===== src/rtl/host_bfm_types_pkg.sv =====
// Shared types for the host BFM: PCIe request tag type and tag-scheduler state encoding.
package host_bfm_types_pkg;
  localparam int TAG_W    = 10;
  localparam int MAX_TAGS = 1024;

  typedef logic [TAG_W-1:0] packet_tag_t;

  typedef enum logic {TS_INIT, TS_RUN} tag_sched_state_e;
endpackage


===== src/rtl/host_bfm_tag_scheduler_if.sv =====
// Request/grant and completion bus between BFM request generators and the tag scheduler.
interface host_bfm_tag_scheduler_if #(parameter int NUM_REQ = 4);
  import host_bfm_types_pkg::*;

  logic [NUM_REQ-1:0] req;
  logic [NUM_REQ-1:0] gnt;
  packet_tag_t        gnt_tag;
  logic               cpl_valid;
  packet_tag_t        cpl_tag;
  logic               cpl_last;

  modport master (output req, cpl_valid, cpl_tag, cpl_last, input gnt, gnt_tag);
  modport slave  (input req, cpl_valid, cpl_tag, cpl_last, output gnt, gnt_tag);
endinterface


===== src/rtl/host_bfm_tag_fifo.sv =====
// Free-tag FIFO: show-ahead head, same-cycle push+pop, pointers wrap at an arbitrary DEPTH.
module host_bfm_tag_fifo
  import host_bfm_types_pkg::*;
#(
  parameter  int DEPTH = 256,
  localparam int CNT_W = $clog2(DEPTH+1),
  localparam int PTR_W = (DEPTH > 1) ? $clog2(DEPTH) : 1
) (
  input  logic             clk,
  input  logic             rst,
  input  logic             push,
  input  packet_tag_t      push_data,
  input  logic             pop,
  output packet_tag_t      head,
  output logic             empty,
  output logic [CNT_W-1:0] count
);
  packet_tag_t      mem [DEPTH];
  logic [PTR_W-1:0] wr_ptr, rd_ptr;
  logic             do_push, do_pop;

  function automatic logic [PTR_W-1:0] bump(input logic [PTR_W-1:0] p);
    return (p == PTR_W'(DEPTH-1)) ? '0 : p + 1'b1;
  endfunction

  assign empty   = (count == '0);
  assign do_pop  = pop && !empty;
  // a full FIFO still accepts a push when the same cycle pops
  assign do_push = push && ((count != CNT_W'(DEPTH)) || do_pop);
  assign head    = mem[rd_ptr];

  always_ff @(posedge clk)
    if (do_push) mem[wr_ptr] <= push_data;

  always_ff @(posedge clk or posedge rst) begin
    if (rst) begin
      wr_ptr <= '0;
      rd_ptr <= '0;
      count  <= '0;
    end else begin
      if (do_push) wr_ptr <= bump(wr_ptr);
      if (do_pop)  rd_ptr <= bump(rd_ptr);
      case ({do_push, do_pop})
        2'b10:   count <= count + 1'b1;
        2'b01:   count <= count - 1'b1;
        default: count <= count;
      endcase
    end
  end
endmodule


===== src/rtl/host_bfm_tag_scheduler.sv =====
// Round-robin requester arbiter that binds a free PCIe tag to each grant and
// recycles tags on their final completion.
module host_bfm_tag_scheduler
  import host_bfm_types_pkg::*;
#(
  parameter  int NUM_REQ   = 4,
  parameter  int TAG_COUNT = 256,
  localparam int CNT_W     = $clog2(TAG_COUNT+1)
) (
  input  logic                      clk,
  input  logic                      rst,
  host_bfm_tag_scheduler_if.slave   bus,
  output logic                      init_done,
  output logic [CNT_W-1:0]          outstanding,
  output logic                      err_free_unused,
  output logic                      err_tag_range
);
  localparam int RR_W = (NUM_REQ > 1) ? $clog2(NUM_REQ) : 1;

  tag_sched_state_e     state, state_nxt;
  packet_tag_t          init_cnt;
  logic [RR_W-1:0]      rr_ptr, winner;
  logic                 found;
  logic [2*NUM_REQ-1:0] req_dbl;
  logic [NUM_REQ-1:0]   rot;
  logic [TAG_COUNT-1:0] in_use, in_use_nxt;
  logic                 grant, rel_try, in_range, cpl_used, rel_ok;
  logic                 fifo_push;
  packet_tag_t          fifo_data, head;
  logic                 fifo_empty;
  logic [CNT_W-1:0]     fifo_count;

  host_bfm_tag_fifo #(.DEPTH(TAG_COUNT)) u_fifo (
    .clk       (clk),
    .rst       (rst),
    .push      (fifo_push),
    .push_data (fifo_data),
    .pop       (grant),
    .head      (head),
    .empty     (fifo_empty),
    .count     (fifo_count)
  );

  // rotate requests so bit 0 is rr_ptr; the lowest set bit is the winner offset
  always_comb begin
    req_dbl = {bus.req, bus.req} >> rr_ptr;
    rot     = req_dbl[NUM_REQ-1:0];
    found   = 1'b0;
    winner  = rr_ptr;
    for (int k = 0; k < NUM_REQ; k++) begin
      if (!found && rot[k]) begin
        found  = 1'b1;
        winner = (int'(rr_ptr) + k >= NUM_REQ) ? RR_W'(int'(rr_ptr) + k - NUM_REQ)
                                               : RR_W'(int'(rr_ptr) + k);
      end
    end
  end

  assign in_range = int'(bus.cpl_tag) < TAG_COUNT;
  assign rel_try  = bus.cpl_valid && bus.cpl_last && (state == TS_RUN);
  // bitmap is read pre-grant, so releasing the tag granted this cycle counts as unused
  assign rel_ok   = rel_try && in_range && cpl_used;

  always_comb begin
    cpl_used = 1'b0;
    for (int t = 0; t < TAG_COUNT; t++)
      if (bus.cpl_tag == packet_tag_t'(t)) cpl_used = in_use[t];
  end

  always_comb begin
    in_use_nxt = in_use;
    for (int t = 0; t < TAG_COUNT; t++) begin
      if (grant && head == packet_tag_t'(t))           in_use_nxt[t] = 1'b1;
      if (rel_ok && bus.cpl_tag == packet_tag_t'(t))   in_use_nxt[t] = 1'b0;
    end
  end

  always_comb begin
    state_nxt = state;
    grant     = 1'b0;
    fifo_push = 1'b0;
    fifo_data = bus.cpl_tag;
    case (state)
      TS_INIT: begin
        fifo_push = 1'b1;
        fifo_data = init_cnt;
        if (init_cnt == packet_tag_t'(TAG_COUNT-1)) state_nxt = TS_RUN;
      end
      TS_RUN: begin
        grant     = found && !fifo_empty;
        fifo_push = rel_ok;
      end
      default: state_nxt = TS_INIT;
    endcase
  end

  always_comb begin
    bus.gnt = '0;
    for (int i = 0; i < NUM_REQ; i++)
      bus.gnt[i] = grant && (winner == RR_W'(i));
  end

  assign bus.gnt_tag = head;
  assign init_done   = (state == TS_RUN);

  always_ff @(posedge clk or posedge rst) begin
    if (rst) begin
      state           <= TS_INIT;
      init_cnt        <= '0;
      rr_ptr          <= '0;
      in_use          <= '0;
      outstanding     <= '0;
      err_free_unused <= 1'b0;
      err_tag_range   <= 1'b0;
    end else begin
      state  <= state_nxt;
      in_use <= in_use_nxt;
      if (state == TS_INIT) init_cnt <= init_cnt + 1'b1;
      if (grant) rr_ptr <= (winner == RR_W'(NUM_REQ-1)) ? '0 : winner + 1'b1;
      if (grant && !rel_ok)      outstanding <= outstanding + 1'b1;
      else if (rel_ok && !grant) outstanding <= outstanding - 1'b1;
      if (bus.cpl_valid && !in_range) err_tag_range <= 1'b1;
      if ((rel_try && in_range && !cpl_used) ||
          (state == TS_INIT && bus.cpl_valid && bus.cpl_last))
        err_free_unused <= 1'b1;
    end
  end

  a_pool_conserved: assert property (@(posedge clk) disable iff (rst)
    (state == TS_RUN) |-> (int'(outstanding) + int'(fifo_count) == TAG_COUNT));
endmodule


===== src/flat_wrapper.sv =====
// flat-port wrapper written by rule: the top's interface ports become plain ports
module host_bfm_tag_scheduler_flat import host_bfm_types_pkg::*;
#(
  parameter  int NUM_REQ   = 4,
  parameter  int TAG_COUNT = 256,
  localparam int CNT_W     = $clog2(TAG_COUNT+1)
)
  (clk, rst, init_done, outstanding, err_free_unused, err_tag_range, bus_req, bus_cpl_valid, bus_cpl_tag, bus_cpl_last, bus_gnt, bus_gnt_tag);
  host_bfm_tag_scheduler_if #(.NUM_REQ(NUM_REQ)) bus_i ();
  input  logic clk;
  input  logic rst;
  output logic init_done;
  output logic [CNT_W-1:0] outstanding;
  output logic err_free_unused;
  output logic err_tag_range;
  input wire logic [$bits(bus_i.req)-1:0] bus_req;
  input wire logic [$bits(bus_i.cpl_valid)-1:0] bus_cpl_valid;
  input wire logic [$bits(bus_i.cpl_tag)-1:0] bus_cpl_tag;
  input wire logic [$bits(bus_i.cpl_last)-1:0] bus_cpl_last;
  output wire logic [$bits(bus_i.gnt)-1:0] bus_gnt;
  output wire logic [$bits(bus_i.gnt_tag)-1:0] bus_gnt_tag;
  assign bus_i.req = bus_req;
  assign bus_i.cpl_valid = bus_cpl_valid;
  assign bus_i.cpl_tag = bus_cpl_tag;
  assign bus_i.cpl_last = bus_cpl_last;
  assign bus_gnt = bus_i.gnt;
  assign bus_gnt_tag = bus_i.gnt_tag;
  host_bfm_tag_scheduler #(.NUM_REQ(NUM_REQ), .TAG_COUNT(TAG_COUNT)) u_core (.clk(clk), .rst(rst), .bus(bus_i), .init_done(init_done), .outstanding(outstanding), .err_free_unused(err_free_unused), .err_tag_range(err_tag_range));
endmodule

===== config.mk =====
export PLATFORM = ihp-sg13g2
export DESIGN_NAME = host_bfm_tag_scheduler_flat
export DESIGN_NICKNAME = d
export VERILOG_FILES = /design/src/rtl/host_bfm_types_pkg.sv /design/src/rtl/host_bfm_tag_scheduler_if.sv /design/src/rtl/host_bfm_tag_fifo.sv /design/src/rtl/host_bfm_tag_scheduler.sv /design/src/flat_wrapper.sv
export SDC_FILE = /design/constraint.sdc
export NUM_CORES = 2
export LEC_CHECK = 0
export BUFFER_PORTS_ARGS = -buffer_cell sg13g2_buf_2
export CAP_MARGIN = 40
export CORE_ASPECT_RATIO = 1.25
export CORE_MARGIN = 17
export CORE_UTILIZATION = 59
export CTS_BUF_LIST = sg13g2_buf_4
export CTS_CLUSTER_DIAMETER = 200
export DETAILED_ROUTE_END_ITERATION = 10
export GPL_ROUTABILITY_DRIVEN = 0
export PLACE_DENSITY = 0.79
export RECOVER_POWER = 100
export SYNTH_ARGS = -nofsm -noshare
export SYNTH_HDL_FRONTEND = slang
export SYNTH_SLANG_ARGS = --single-unit

===== constraint.sdc =====
create_clock -name clk -period 18.7 [get_ports clk]
set_input_delay 3.74 -clock clk [delete_from_list [all_inputs] [get_ports clk]]
set_output_delay 3.74 -clock clk [all_outputs]
set_load 0.005 [all_outputs]

===== ihp-sg13g2_excerpts/config.mk =====
# Some lines of ihp-sg13g2/config.mk
# The design's config.mk overrides what is set with ?=.
export DONT_USE_CELLS += \
sg13g2_lgcp_1 \
sg13g2_sighold \
sg13g2_slgcp_1 \
sg13g2_dfrbp_2
export IO_PLACER_V ?= Metal2
export IO_PLACER_H ?= Metal3
export CORE_MARGIN ?= 17.5
export PLACE_DENSITY ?= 0.65
export MIN_ROUTING_LAYER    ?= Metal2
export MAX_ROUTING_LAYER    ?= Metal5

===== ihp-sg13g2_excerpts/tech.lef =====
# Some lines of ihp-sg13g2/lef/sg13g2_tech.lef
LAYER Metal1
  TYPE ROUTING ;
  DIRECTION HORIZONTAL ;
  PITCH 0.42 ;
  WIDTH 0.16 ;
END Metal1
LAYER Metal2
  TYPE ROUTING ;
  DIRECTION VERTICAL ;
  PITCH 0.48 ;
  WIDTH 0.20 ;
END Metal2
LAYER Metal3
  TYPE ROUTING ;
  DIRECTION HORIZONTAL ;
  PITCH 0.42 ;
  WIDTH 0.20 ;
END Metal3
LAYER Metal4
  TYPE ROUTING ;
  DIRECTION VERTICAL ;
  PITCH 0.48 ;
  WIDTH 0.20 ;
END Metal4
LAYER Metal5
  TYPE ROUTING ;
  DIRECTION HORIZONTAL ;
  PITCH 0.42 ;
  WIDTH 0.20 ;
END Metal5
# Some lines of ihp-sg13g2/lef/sg13g2_stdcell.lef
SITE CoreSite
  CLASS CORE ;
  SIZE 0.48 BY 3.78 ;
END CoreSite

===== ihp-sg13g2_excerpts/setRC.tcl =====
# Some lines of ihp-sg13g2/setRC.tcl
# Resistance in kohm and capacitance in pF, per um of wire. Final timing uses extracted values instead.
set_layer_rc -layer Metal2 -resistance 2.53519E-03 -capacitance 1.69121E-04
set_layer_rc -layer Metal3 -resistance 1.54329E-03 -capacitance 1.82832E-04
set_layer_rc -layer Metal4 -resistance 6.31424E-04 -capacitance 1.66454E-04
set_layer_rc -layer Metal5 -resistance 6.84051E-04 -capacitance 8.57431E-05
set_wire_rc -signal -resistance 2.07259E-03 -capacitance 1.73072E-04
set_wire_rc -clock -resistance 2.48603E-03 -capacitance 1.44812E-04

===== ihp-sg13g2_excerpts/cells.lib =====
/* Excerpt of the cell library that the flow read, with its values unchanged. It holds, for a
   selection of cell families, the type with the most total area after synthesis. It also covers
   part of the worst setup path after synthesis. Some of that path's arcs have their delay table,
   with only the index points near the path's slews and loads. The other tables are samples, cut to
   their first index points. Other cells, attributes and tables are omitted. */
/* ihp-sg13g2/lib/sg13g2_stdcell_typ_1p20V_25C.lib */
library (sg13g2_stdcell_typ_1p20V_25C) {
  delay_model : table_lookup;
  capacitive_load_unit (1,pf);
  leakage_power_unit : "1pW";
  time_unit : "1ns";
  voltage_unit : "1V";
  input_threshold_pct_fall : 50;
  input_threshold_pct_rise : 50;
  nom_temperature : 25;
  nom_voltage : 1.2;
  output_threshold_pct_fall : 50;
  output_threshold_pct_rise : 50;
  slew_lower_threshold_pct_fall : 20;
  slew_lower_threshold_pct_rise : 20;
  slew_upper_threshold_pct_fall : 80;
  slew_upper_threshold_pct_rise : 80;
  operating_conditions (sg13g2_stdcell_typ_1p20V_25C) {
    process : 1;
    temperature : 25;
    voltage : 1.2;
  }
  lu_table_template (TIMING_DELAY_7x7ds1) {
    variable_1 : input_net_transition;
    variable_2 : total_output_net_capacitance;
  }
  power_lut_template (passive_POWER_7x1ds1) {
    variable_1 : input_transition_time;
  }
  cell (sg13g2_a21oi_1) {
    area : 9.072;
    pin (Y) {
      direction : "output";
      function : "!((A1*A2)+B1)";
      max_capacitance : 0.3;
      timing () {
        related_pin : "A1";
        timing_sense : negative_unate;
        timing_type : combinational;
        cell_rise (TIMING_DELAY_7x7ds1) {
          index_1 ("0.0186, 0.0966");
          index_2 ("0.001, 0.0234");
          values ( \
            "0.0469102, 0.178703", \
            "0.0726478, 0.211162" \
          );
        }
      }
    }
    pin (A1) {
      direction : "input";
      capacitance : 0.00301392;
    }
    pin (A2) {
      direction : "input";
      capacitance : 0.00304949;
    }
    pin (B1) {
      direction : "input";
      capacitance : 0.00287829;
    }
  }
  cell (sg13g2_buf_1) {
    area : 7.2576;
    pin (X) {
      direction : "output";
      function : "A";
      max_capacitance : 0.3;
      timing () {
        related_pin : "A";
        timing_sense : positive_unate;
        timing_type : combinational;
        cell_rise (TIMING_DELAY_7x7ds1) {
          index_1 ("0.0186, 0.0966");
          index_2 ("0.001, 0.0234");
          values ( \
            "0.0497009, 0.115315", \
            "0.0829743, 0.149228" \
          );
        }
      }
    }
    pin (A) {
      direction : "input";
      capacitance : 0.00226339;
    }
  }
  cell (sg13g2_buf_8) {
    area : 23.5872;
    cell_leakage_power : 692.69;
    pin (X) {
      direction : "output";
      function : "A";
      max_capacitance : 2.4;
    }
    pin (A) {
      direction : "input";
      capacitance : 0.00856578;
    }
  }
  cell (sg13g2_dfrbpq_1) {
    area : 48.9888;
    cell_leakage_power : 510.516;
    pin (Q) {
      direction : "output";
      function : "IQ";
      max_capacitance : 0.3;
    }
    pin (CLK) {
      direction : "input";
      capacitance : 0.00276968;
      internal_power () {
        rise_power (passive_POWER_7x1ds1) {
          index_1 ("0.0186, 0.0966");
          values ( \
            "0.0110468, 0.0106605" \
          );
        }
      }
    }
    pin (D) {
      direction : "input";
      capacitance : 0.00141962;
    }
    pin (RESET_B) {
      direction : "input";
      capacitance : 0.00508666;
    }
    ff (IQ,IQN) {
      clear : "RESET_B'";
      clocked_on : "CLK";
      next_state : "D";
    }
  }
  cell (sg13g2_mux4_1) {
    area : 38.1024;
    cell_leakage_power : 464.975;
    pin (X) {
      direction : "output";
      function : "(A0*(!S0*!S1))+(A1*(S0*!S1))+(A2*(!S0*S1))+(A3*(S0*S1))";
      max_capacitance : 0.3;
    }
    pin (A0) {
      direction : "input";
      capacitance : 0.0027824;
    }
    pin (A1) {
      direction : "input";
      capacitance : 0.00275974;
    }
    pin (A2) {
      direction : "input";
      capacitance : 0.00278105;
    }
    pin (A3) {
      direction : "input";
      capacitance : 0.00284281;
    }
    pin (S0) {
      direction : "input";
      capacitance : 0.00824878;
    }
    pin (S1) {
      direction : "input";
      capacitance : 0.00501805;
    }
  }
  cell (sg13g2_nand2_1) {
    area : 7.2576;
    cell_leakage_power : 81.2456;
    pin (Y) {
      direction : "output";
      function : "!(A*B)";
      max_capacitance : 0.3;
      timing () {
        related_pin : "A";
        timing_sense : negative_unate;
        timing_type : combinational;
        cell_fall (TIMING_DELAY_7x7ds1) {
          index_1 ("0.0186, 0.0966, 0.174");
          index_2 ("0.001, 0.0234");
          values ( \
            "0.0301493, 0.124142", \
            "0.0529312, 0.165599", \
            "0.0657727, 0.201198" \
          );
        }
      }
    }
    pin (A) {
      direction : "input";
      capacitance : 0.00288593;
    }
    pin (B) {
      direction : "input";
      capacitance : 0.00297812;
    }
  }
  cell (sg13g2_nor2b_1) {
    area : 9.072;
    pin (Y) {
      direction : "output";
      function : "!(A+!B_N)";
      max_capacitance : 0.3;
      timing () {
        related_pin : "B_N";
        timing_sense : positive_unate;
        timing_type : combinational;
        cell_rise (TIMING_DELAY_7x7ds1) {
          index_1 ("0.0966, 0.174");
          index_2 ("0.001, 0.0234");
          values ( \
            "0.105429, 0.236985", \
            "0.126989, 0.258726" \
          );
        }
      }
    }
    pin (A) {
      direction : "input";
      capacitance : 0.00292348;
    }
    pin (B_N) {
      direction : "input";
      capacitance : 0.00226593;
    }
  }
  cell (sg13g2_o21ai_1) {
    area : 9.072;
    cell_leakage_power : 126.64;
    pin (Y) {
      direction : "output";
      function : "!((A1+A2)*B1)";
      max_capacitance : 0.3;
    }
    pin (A1) {
      direction : "input";
      capacitance : 0.00337155;
    }
    pin (A2) {
      direction : "input";
      capacitance : 0.0033406;
    }
    pin (B1) {
      direction : "input";
      capacitance : 0.00320963;
    }
  }
}

Word-level counts from Yosys, hierarchy flattened
Memories as Yosys holds them, arrays and structs flattened.
Cells that the tools add are included.
{"block": "totals", "mem_count": 1, "input_bits": 18, "out_inout_bits": 26, "ram_bits": 2560, "reg_bits": 305, "elab_cells": 2404}
{"block": "classes", "n_shift": 1, "n_bitwise": 1, "n_reduce_logical": 804, "magnitude_cmp": 5, "mux": 793, "addsub": 15, "n_eq_ne": 519}
{"name": "u_core.u_fifo.mem", "depth": 256, "width": 10, "read_ports": 1, "rd_ports_with_merged_regs": 0, "write_ports": 1, "line": "host_bfm_tag_fifo.sv:18", "rtl": "packet_tag_t mem [DEPTH];"}
{"op": "equality test 10 x 8 -> 1 bit, second input constant", "n": 257}
{"op": "equality test 10 x 7 -> 1 bit, second input constant", "n": 128}
{"op": "two-way mux 1 bit", "n": 777}
{"op": "equality test 10 x 6 -> 1 bit, second input constant", "n": 64}
{"op": "logical AND 1 bit", "n": 532}
{"op": "nonzero test 2 bit", "n": 258}
{"op": "equality test 10 x 5 -> 1 bit, second input constant", "n": 32}
{"op": "equality test 10 x 4 -> 1 bit, second input constant", "n": 16}
{"op": "equality test 10 x 3 -> 1 bit, second input constant", "n": 8}
{"op": "equality test 10 x 2 -> 1 bit, second input constant", "n": 4}
{"op": "equality test 10 x 1 -> 1 bit, second input constant", "n": 2}
{"op": "logical NOT 10 bit", "n": 2}
{"op": "adder 9 x 1 -> 9 bit, second input constant", "n": 2}
{"op": "two-way mux 2 bit", "n": 9}
{"op": "two-way mux 9 bit", "n": 2}
{"op": "one-hot mux 9 bit (2 select lines)", "n": 1}
{"op": "subtractor 9 x 1 -> 9 bit, second input constant", "n": 2}
{"op": "adder 8 x 1 -> 8 bit, second input constant", "n": 2}
{"op": "equality test 8 bit, second input constant", "n": 2}
{"op": "two-way mux 8 bit", "n": 2}
{"op": "adder 10 x 1 -> 10 bit, second input constant", "n": 1}
{"op": "less-than comparator 10 x 9 -> 1 bit, second input constant", "n": 1}
{"op": "two-way mux 10 bit", "n": 1}
{"op": "greater-or-equal comparator 3 bit, second input constant", "n": 3}
{"op": "15 further kinds", "n": 30}

Longest topological paths before layout
{"block": "depth", "depth_word": 262, "depth_mapped": 22, "depth_no_buf": 12}

Cells and area by module
Synthesis repeated with hierarchy kept, for this count alone.
{"block": "unflattened", "cells_unflattened": 9735, "hier_area_um2": 255047.7}
{"module": "host_bfm_tag_fifo", "area_per_inst_um2": 228108.7, "seq_area_each_um2": 126636.0, "cells_per_inst": 8138, "instances": 1}
{"module": "host_bfm_tag_scheduler", "area_per_inst_um2": 26939.0, "seq_area_each_um2": 13716.9, "cells_per_inst": 1597, "instances": 1}

Least setup slack after synthesis
Ideal clock, no wire load.
{"block": "synth_path", "path_type": "input-to-output", "start": "in bus_req[3]", "end": "out bus_gnt[1]", "path_buffers": 3, "cell_stages": 8, "setup_slack_ns": 10.468, "arrival_ns": 4.492, "t_required_ns": 14.960, "path_cell_list": "buf_1 > nor2_1 > a21oi_1 > nor2b_1 > buf_1 > buf_2 > nand2_1 > nor2_1"}
{"block": "synth_via", "elab_chain_cells": 14, "word_cells_on_any_way": 19, "classes_between": "eq/ne: 1; shift: 1; mux: 9; reduce/logical: 8"}
{"element": "start, declared", "line": "flat_wrapper.sv:16", "rtl": "input wire logic [$bits(bus_i.req)-1:0] bus_req;"}
{"element": ">> shifter 8 x 2 -> 4 bit *", "line": "host_bfm_tag_scheduler.sv:46", "rtl": "req_dbl = {bus.req, bus.req} >> rr_ptr;"}
{"element": "two-way mux 1 bit", "line": "host_bfm_tag_scheduler.sv:51", "rtl": "if (!found && rot[k]) begin"}
{"element": "logical NOT 1 bit", "line": "host_bfm_tag_scheduler.sv:51"}
{"element": "logical AND 1 bit", "line": "host_bfm_tag_scheduler.sv:51"}
{"element": "two-way mux 1 bit", "line": "host_bfm_tag_scheduler.sv:51"}
{"element": "logical NOT 1 bit", "line": "host_bfm_tag_scheduler.sv:51"}
{"element": "logical AND 1 bit", "line": "host_bfm_tag_scheduler.sv:51"}
{"element": "two-way mux 1 bit", "line": "host_bfm_tag_scheduler.sv:51"}
{"element": "logical NOT 1 bit", "line": "host_bfm_tag_scheduler.sv:51"}
{"element": "logical AND 1 bit", "line": "host_bfm_tag_scheduler.sv:51"}
{"element": "two-way mux 1 bit", "line": "host_bfm_tag_scheduler.sv:51"}
{"element": "logical AND 1 bit", "line": "host_bfm_tag_scheduler.sv:90", "rtl": "grant = found && !fifo_empty;"}
{"element": "two-way mux 1 bit", "line": "host_bfm_tag_scheduler.sv:83", "rtl": "case (state)"}
{"element": "logical AND 1 bit *", "line": "host_bfm_tag_scheduler.sv:100", "rtl": "bus.gnt[i] = grant && (winner == RR_W'(i));"}
{"element": "end, declared", "line": "flat_wrapper.sv:20", "rtl": "output wire logic [$bits(bus_i.gnt)-1:0] bus_gnt;"}
Mark *: on every way between the ends. The rest lies on a longest branch, timed or not.

Final worst setup path
{"block": "layout_path", "start": "reg u_core.u_fifo.rd_ptr[0]", "end": "out bus_gnt_tag[5]"}
{"block": "layout_via", "elab_chain_cells": 1}
{"element": "start, declared", "line": "host_bfm_tag_fifo.sv:19", "rtl": "logic [PTR_W-1:0] wr_ptr, rd_ptr;"}
{"element": "start signal, assigned", "line": "host_bfm_tag_fifo.sv:42", "rtl": "if (do_pop) rd_ptr <= bump(rd_ptr);"}
{"element": "memory read (256 x 10 bit)"}
{"element": "end, declared", "line": "flat_wrapper.sv:21", "rtl": "output wire logic [$bits(bus_i.gnt_tag)-1:0] bus_gnt_tag;"}
Every way passes these cells.

Use of the excerpt's cells after synthesis
{"cell_type": "dfrbpq_1", "n": 2865, "total_area_um2": 140352.9}
{"cell_type": "mux4_1", "n": 656, "total_area_um2": 24995.2}
{"cell_type": "buf_8", "n": 640, "total_area_um2": 15095.8}
{"cell_type": "o21ai_1", "n": 1479, "total_area_um2": 13417.5}
{"cell_type": "nand2_1", "n": 1462, "total_area_um2": 10610.6}
{"cell_type": "a21oi_1", "n": 864, "total_area_um2": 7838.2}
{"cell_type": "buf_1", "n": 388, "total_area_um2": 2815.9}
{"cell_type": "nor2b_1", "n": 50, "total_area_um2": 453.6}
{"cell_type": "other types (36)", "n": 3246, "total_area_um2": 43103.6}
{"cell_type": "all cells", "n": 11650, "total_area_um2": 258683.3}

Worst setup path after synthesis, arc by arc
Ideal clock, no wire load.
{"block": "synth_path_start", "path_type": "input-to-output", "port_arrival_ns": 3.7400}
{"cell_type": "buf_1", "arc": "A -> X", "edge_in_out": "rise -> rise", "input_transition_ns": 0.0000, "fanout": 5, "load_cap_pF": 0.0149, "cell_delay_ns": 0.0823, "t_out_ns": 3.8223}
{"cell_type": "nor2_1", "arc": "B -> Y", "edge_in_out": "rise -> fall", "input_transition_ns": 0.0695, "fanout": 1, "load_cap_pF": 0.0030, "cell_delay_ns": 0.0420, "t_out_ns": 3.8644}
{"cell_type": "a21oi_1", "arc": "A1 -> Y", "edge_in_out": "fall -> rise", "input_transition_ns": 0.0284, "fanout": 5, "load_cap_pF": 0.0141, "cell_delay_ns": 0.1278, "t_out_ns": 3.9921}
{"cell_type": "nor2b_1", "arc": "B_N -> Y", "edge_in_out": "rise -> rise", "input_transition_ns": 0.1436, "fanout": 1, "load_cap_pF": 0.0023, "cell_delay_ns": 0.1261, "t_out_ns": 4.1182}
{"cell_type": "buf_1", "arc": "A -> X", "edge_in_out": "rise -> rise", "input_transition_ns": 0.0416, "fanout": 3, "load_cap_pF": 0.0091, "cell_delay_ns": 0.0832, "t_out_ns": 4.2014}
{"cell_type": "buf_2", "arc": "A -> X", "edge_in_out": "rise -> rise", "input_transition_ns": 0.0475, "fanout": 10, "load_cap_pF": 0.0335, "cell_delay_ns": 0.1200, "t_out_ns": 4.3215}
{"cell_type": "nand2_1", "arc": "A -> Y", "edge_in_out": "rise -> fall", "input_transition_ns": 0.0788, "fanout": 3, "load_cap_pF": 0.0093, "cell_delay_ns": 0.0877, "t_out_ns": 4.4091}
{"cell_type": "nor2_1", "arc": "A -> Y", "edge_in_out": "fall -> rise", "input_transition_ns": 0.0729, "fanout": 1, "load_cap_pF": 0.0050, "cell_delay_ns": 0.0827, "t_out_ns": 4.4919}
{"block": "synth_path_end", "arrival_ns": 4.4919, "t_required_ns": 14.9600, "setup_slack_ns": 10.4681}

==> results.py <==
metrics = {
    "run_status": {
        "status": "completed",
    },
    "synth": {
        "synth_warnings": 1,
        "synth_area_leader_cell": "dfrbpq_1",
        "avgSynthCellArea_um2": 22.2,
        "synth.distinct_cells": 44,
        "synth_area_leaders": "dfrbpq_1 (54%), mux4_1 (9.7%), mux2_1 (7.7%), buf_8 (5.8%), o21ai_1 (5.2%)",
        "synth_area_um2": 259000,
        "synth_top_area_share_pct": 54.3,
        "synth_cells": 11700,
        "yosys_register_bits": 2865,
        "yosysSeqAreaShare_pct": 54.3,
    },
    "timing": {
        "period_minus_slack_ns": 9.60,
        "hold_slack_ns": 0.286,
        "tightest_slew_ns": 1.98,
        "slew_violations": 0,
        "setup_viol": 0,
        "rsz0062_at_grt": "no",
        "timing.fmax_mhz": 104,
        "tns_ns": 0,
        "skew_ns": 0.0671,
        "hold_viol_final": 0,
        "finalWorstSetupSlack_ns": 9.10,
        "drv_fanout": 0,
        "slew_headroom_pct": 21.2,
        "post-route-period-util_pct": 51.3,
    },
    "routing": {
        "wl_mm": 613,
        "drc": 0,
        "dr.first_iter.drc_count": 10600,
        "vias": 105000,
        "first_pass_iters": 6,
        "drtAntennaViolNets": 0,
        "via_per_inst": 7.13,
        "wl_per_cell_um": 41.7,
    },
    "critical_path": {
        "critPathMaxStageDelay_ns": 0.54,
        "crit_type": "reg2out",
        "critPathSlowestCell": "nor3_1",
        "worstPathCellList": "buf_1, buf_1, buf_1, buf_1, buf_1, buf_1, buf_1, buf_1, mux4_1, mux4_1, o21ai_1, a221oi_1, nor2_1, nor3_1, buf_2",
        "arrival_ns": 5.86,
        "start_kind": "flip-flop",
        "r2r-end": "u_core.in_use[236]",
        "crit_path_end_kind": "output port",
        "path_max_fanout": 8,
        "reg2reg_depth": 20,
        "r2r-start": "u_core.u_fifo.rd_ptr[0]",
        "crit_start": "u_core.u_fifo.rd_ptr[0]",
        "endpoint": "bus_gnt_tag[5]",
        "cp_data_required_time_ns": 14.96,
        "r2r_slack_ns": 11.91,
        "cp_common_cell": "buf_1",
    },
    "power": {
        "p_leak_nw": 11800,
        "powerDensity_nw_per_um2": 45.4,
        "ir_drop_mv": 2.20,
        "finalPower_mw": 12.3,
    },
    "clock_tree": {
        "post-cts-setup-buffers": 0,
        "cts_tree": "done",
        "htreeDepth": 6,
        "postCtsResizedCells": 0,
        "root_buffer": "buf_4",
        "ctsHoldBuffers": 0,
        "cts_buffer_depth": 4,
        "cts.clk_slew.worst_paths_ns": 0.05,
        "clkLatencyLatePin_ns": 0.77,
        "numCtsBuffers": 432,
        "cts.sinks": 2865,
    },
    "cells_and_area": {
        "post-route-cell-area_um2": 270000,
        "drive_gt1_share_pct": 3.59,
        "layout_common_cells": "dfrbpq_1 (2865), tiehi (2560), buf_1 (1541)",
        "nNetsFinal": 14700,
        "area_growth_pct": 4.36,
        "mostFrequentLayoutCell": "dfrbpq_1",
    },
    "grt": {
        "grt_max_degree": 9,
        "antenna_found_initial": 8,
        "overflow": 0,
        "grt_use_total_pct": 15.6,
        "grt_pass1_vias": 100000,
        "grt_pass1_wl_mm": 867,
    },
    "floorplanning": {
        "taps": 0,
        "io_pins": 44,
        "rows": 195,
        "die_h_um": 774,
        "dieArea_um2": 485000,
        "die_w_um": 626,
        "coreArea_um2": 436000,
        "initial_core_util_pct": 59.3,
    },
    "worst_hold_path": {
        "min_path_type": "reg2reg",
    },
    "placement": {
        "portBuffers": 43,
        "placed_area_um2": 264000,
        "hpwl_mm": 481,
        "dp_slack_ns": 9.92,
    },
    "run": {
        "drv_cap": 0,
    },
}
==> worst max-delay path: cells and delay by family (launching register included) <==
kind,cells,cell delay [ns]
AOI/OAI and AO/OA,2,0.33
buffers and inverters,9,3.23
DFF,1,0.30
muxes,2,0.61
and+or+nand+nor,2,0.63
==> state kept, by name (all words and copies together), names as in the netlist <==
register / count
u_core.init_cnt: 10
u_core.err_tag_range: 1
u_core.outstanding: 9
u_core.u_fifo.count: 9
u_core.u_fifo.wr_ptr: 8
u_core.in_use: 256
u_core.err_free_unused: 1
u_core.u_fifo.mem: 2560
u_core.u_fifo.rd_ptr: 8
u_core.init_done: 1
u_core.rr_ptr: 2
==> cell usage after synthesis <==
| cell | count |
|---|---|
| dfrbpq_1 | 2865 |
| o21ai_1 | 1479 |
| nand2_1 | 1462 |
| mux2_1 | 1100 |
| a21oi_1 | 864 |
| mux4_1 | 656 |
| buf_8 | 640 |
| nor2_1 | 450 |
| buf_1 | 388 |
| buf_2 | 237 |
| buf_4 | 230 |
| nand3_1 | 226 |
| a22oi_1 | 174 |
| nand2b_1 | 124 |
| and2_1 | 79 |
| and3_1 | 78 |
| nand2_2 | 76 |
| a221oi_1 | 60 |
| nand4_1 | 54 |
| nor3_1 | 54 |
| nor2b_1 | 50 |
| xnor2_1 | 37 |
| buf_16 | 36 |
| nor4_1 | 36 |
| inv_1 | 35 |
| a21o_1 | 27 |
| and4_1 | 23 |
| nor3_2 | 21 |
| or2_1 | 21 |
| nand3b_1 | 13 |
| or4_1 | 10 |
| or3_1 | 7 |
| xor2_1 | 7 |
| nor2_2 | 6 |
| nor2b_2 | 5 |
| inv_4 | 4 |
| and2_2 | 3 |
| and4_2 | 3 |
| inv_2 | 3 |
| a21oi_2 | 2 |
| nor4_2 | 2 |
| nand2b_2 | 1 |
| or2_2 | 1 |
| tiehi | 1 |
==> routing by layer <==
| metal | vias to the layer above | routed length [um] | track usage [%] |
|---|---|---|---|
| Metal4 | 235 | 72000 | 3.06 |
| Metal2 | 50700 | 290000 | 38.0 |
| Metal5 | - | 2100 | 0.0563 |
| Metal3 | 6500 | 248000 | 22.9 |
| Metal1 | 47400 | - | - |
==> power by group <==
group          switching, mW  total (mW)  internal, mW
combinational          0.540       0.889         0.347
clock                   1.38        2.29         0.903
sequential             0.181        9.08          8.90
total                   2.10        12.3          10.1
==> logic make-up (layout without fill, tap and decap cells) <==
| group | Yosys count | after routing | synth area share (%) |
|---|---|---|---|
| AOI/OAI and AO/OA | 2606 | 2606 | 9.43 |
| buffers and inverters | 1573 | 2062 | 9.78 |
| muxes | 1756 | 1756 | 17.4 |
| and+or+nand+nor | 2805 | 2805 | 8.91 |
| other | 1 | 2562 | 0.00281 |
| xor gates and xnor gates | 44 | 44 | 0.247 |
| DFF | 2865 | 2865 | 54.3 |
==> final cells by class <==
type	instances	area, um^2
Multi-Input combinational cell	7211	92800
Clock inverter	2	23.6
Fill cell	20700	166000
Clock buffer	457	6630
Timing Repair Buffer	1561	11400
Sequential cell	2865	140000
Tie cell	2560	18600
Inverter	42	250
Antenna cell	2	10.9
==> per-stage QoR <==
step / std cells / utilization [%]
after floorplan: 14200 / -
after global placement: 14200 / 60.4
after detailed placement: 14200 / 60.4
after CTS: 14700 / 62.0
after global routing: 14700 / 61.9
final: 14700 / 61.9
==> how the worst min path moves through the flow <==
stage | startpoint | end | slack (ns) | cells after the start
after floorplan | u_core.in_use[143] | u_core.in_use[143] | 0.26 | 2
after global placement | u_core.u_fifo.mem[43][4] | u_core.u_fifo.mem[43][4] | 0.27 | 2
after detailed placement | u_core.outstanding[8] | u_core.outstanding[8] | 0.27 | 1
after CTS | u_core.in_use[235] | u_core.in_use[235] | 0.29 | 2
after global routing | u_core.u_fifo.mem[178][6] | u_core.u_fifo.mem[178][6] | 0.30 | 2
final | u_core.u_fifo.mem[96][0] | u_core.u_fifo.mem[96][0] | 0.29 | 2
Power figures use the tool's default switching activity.
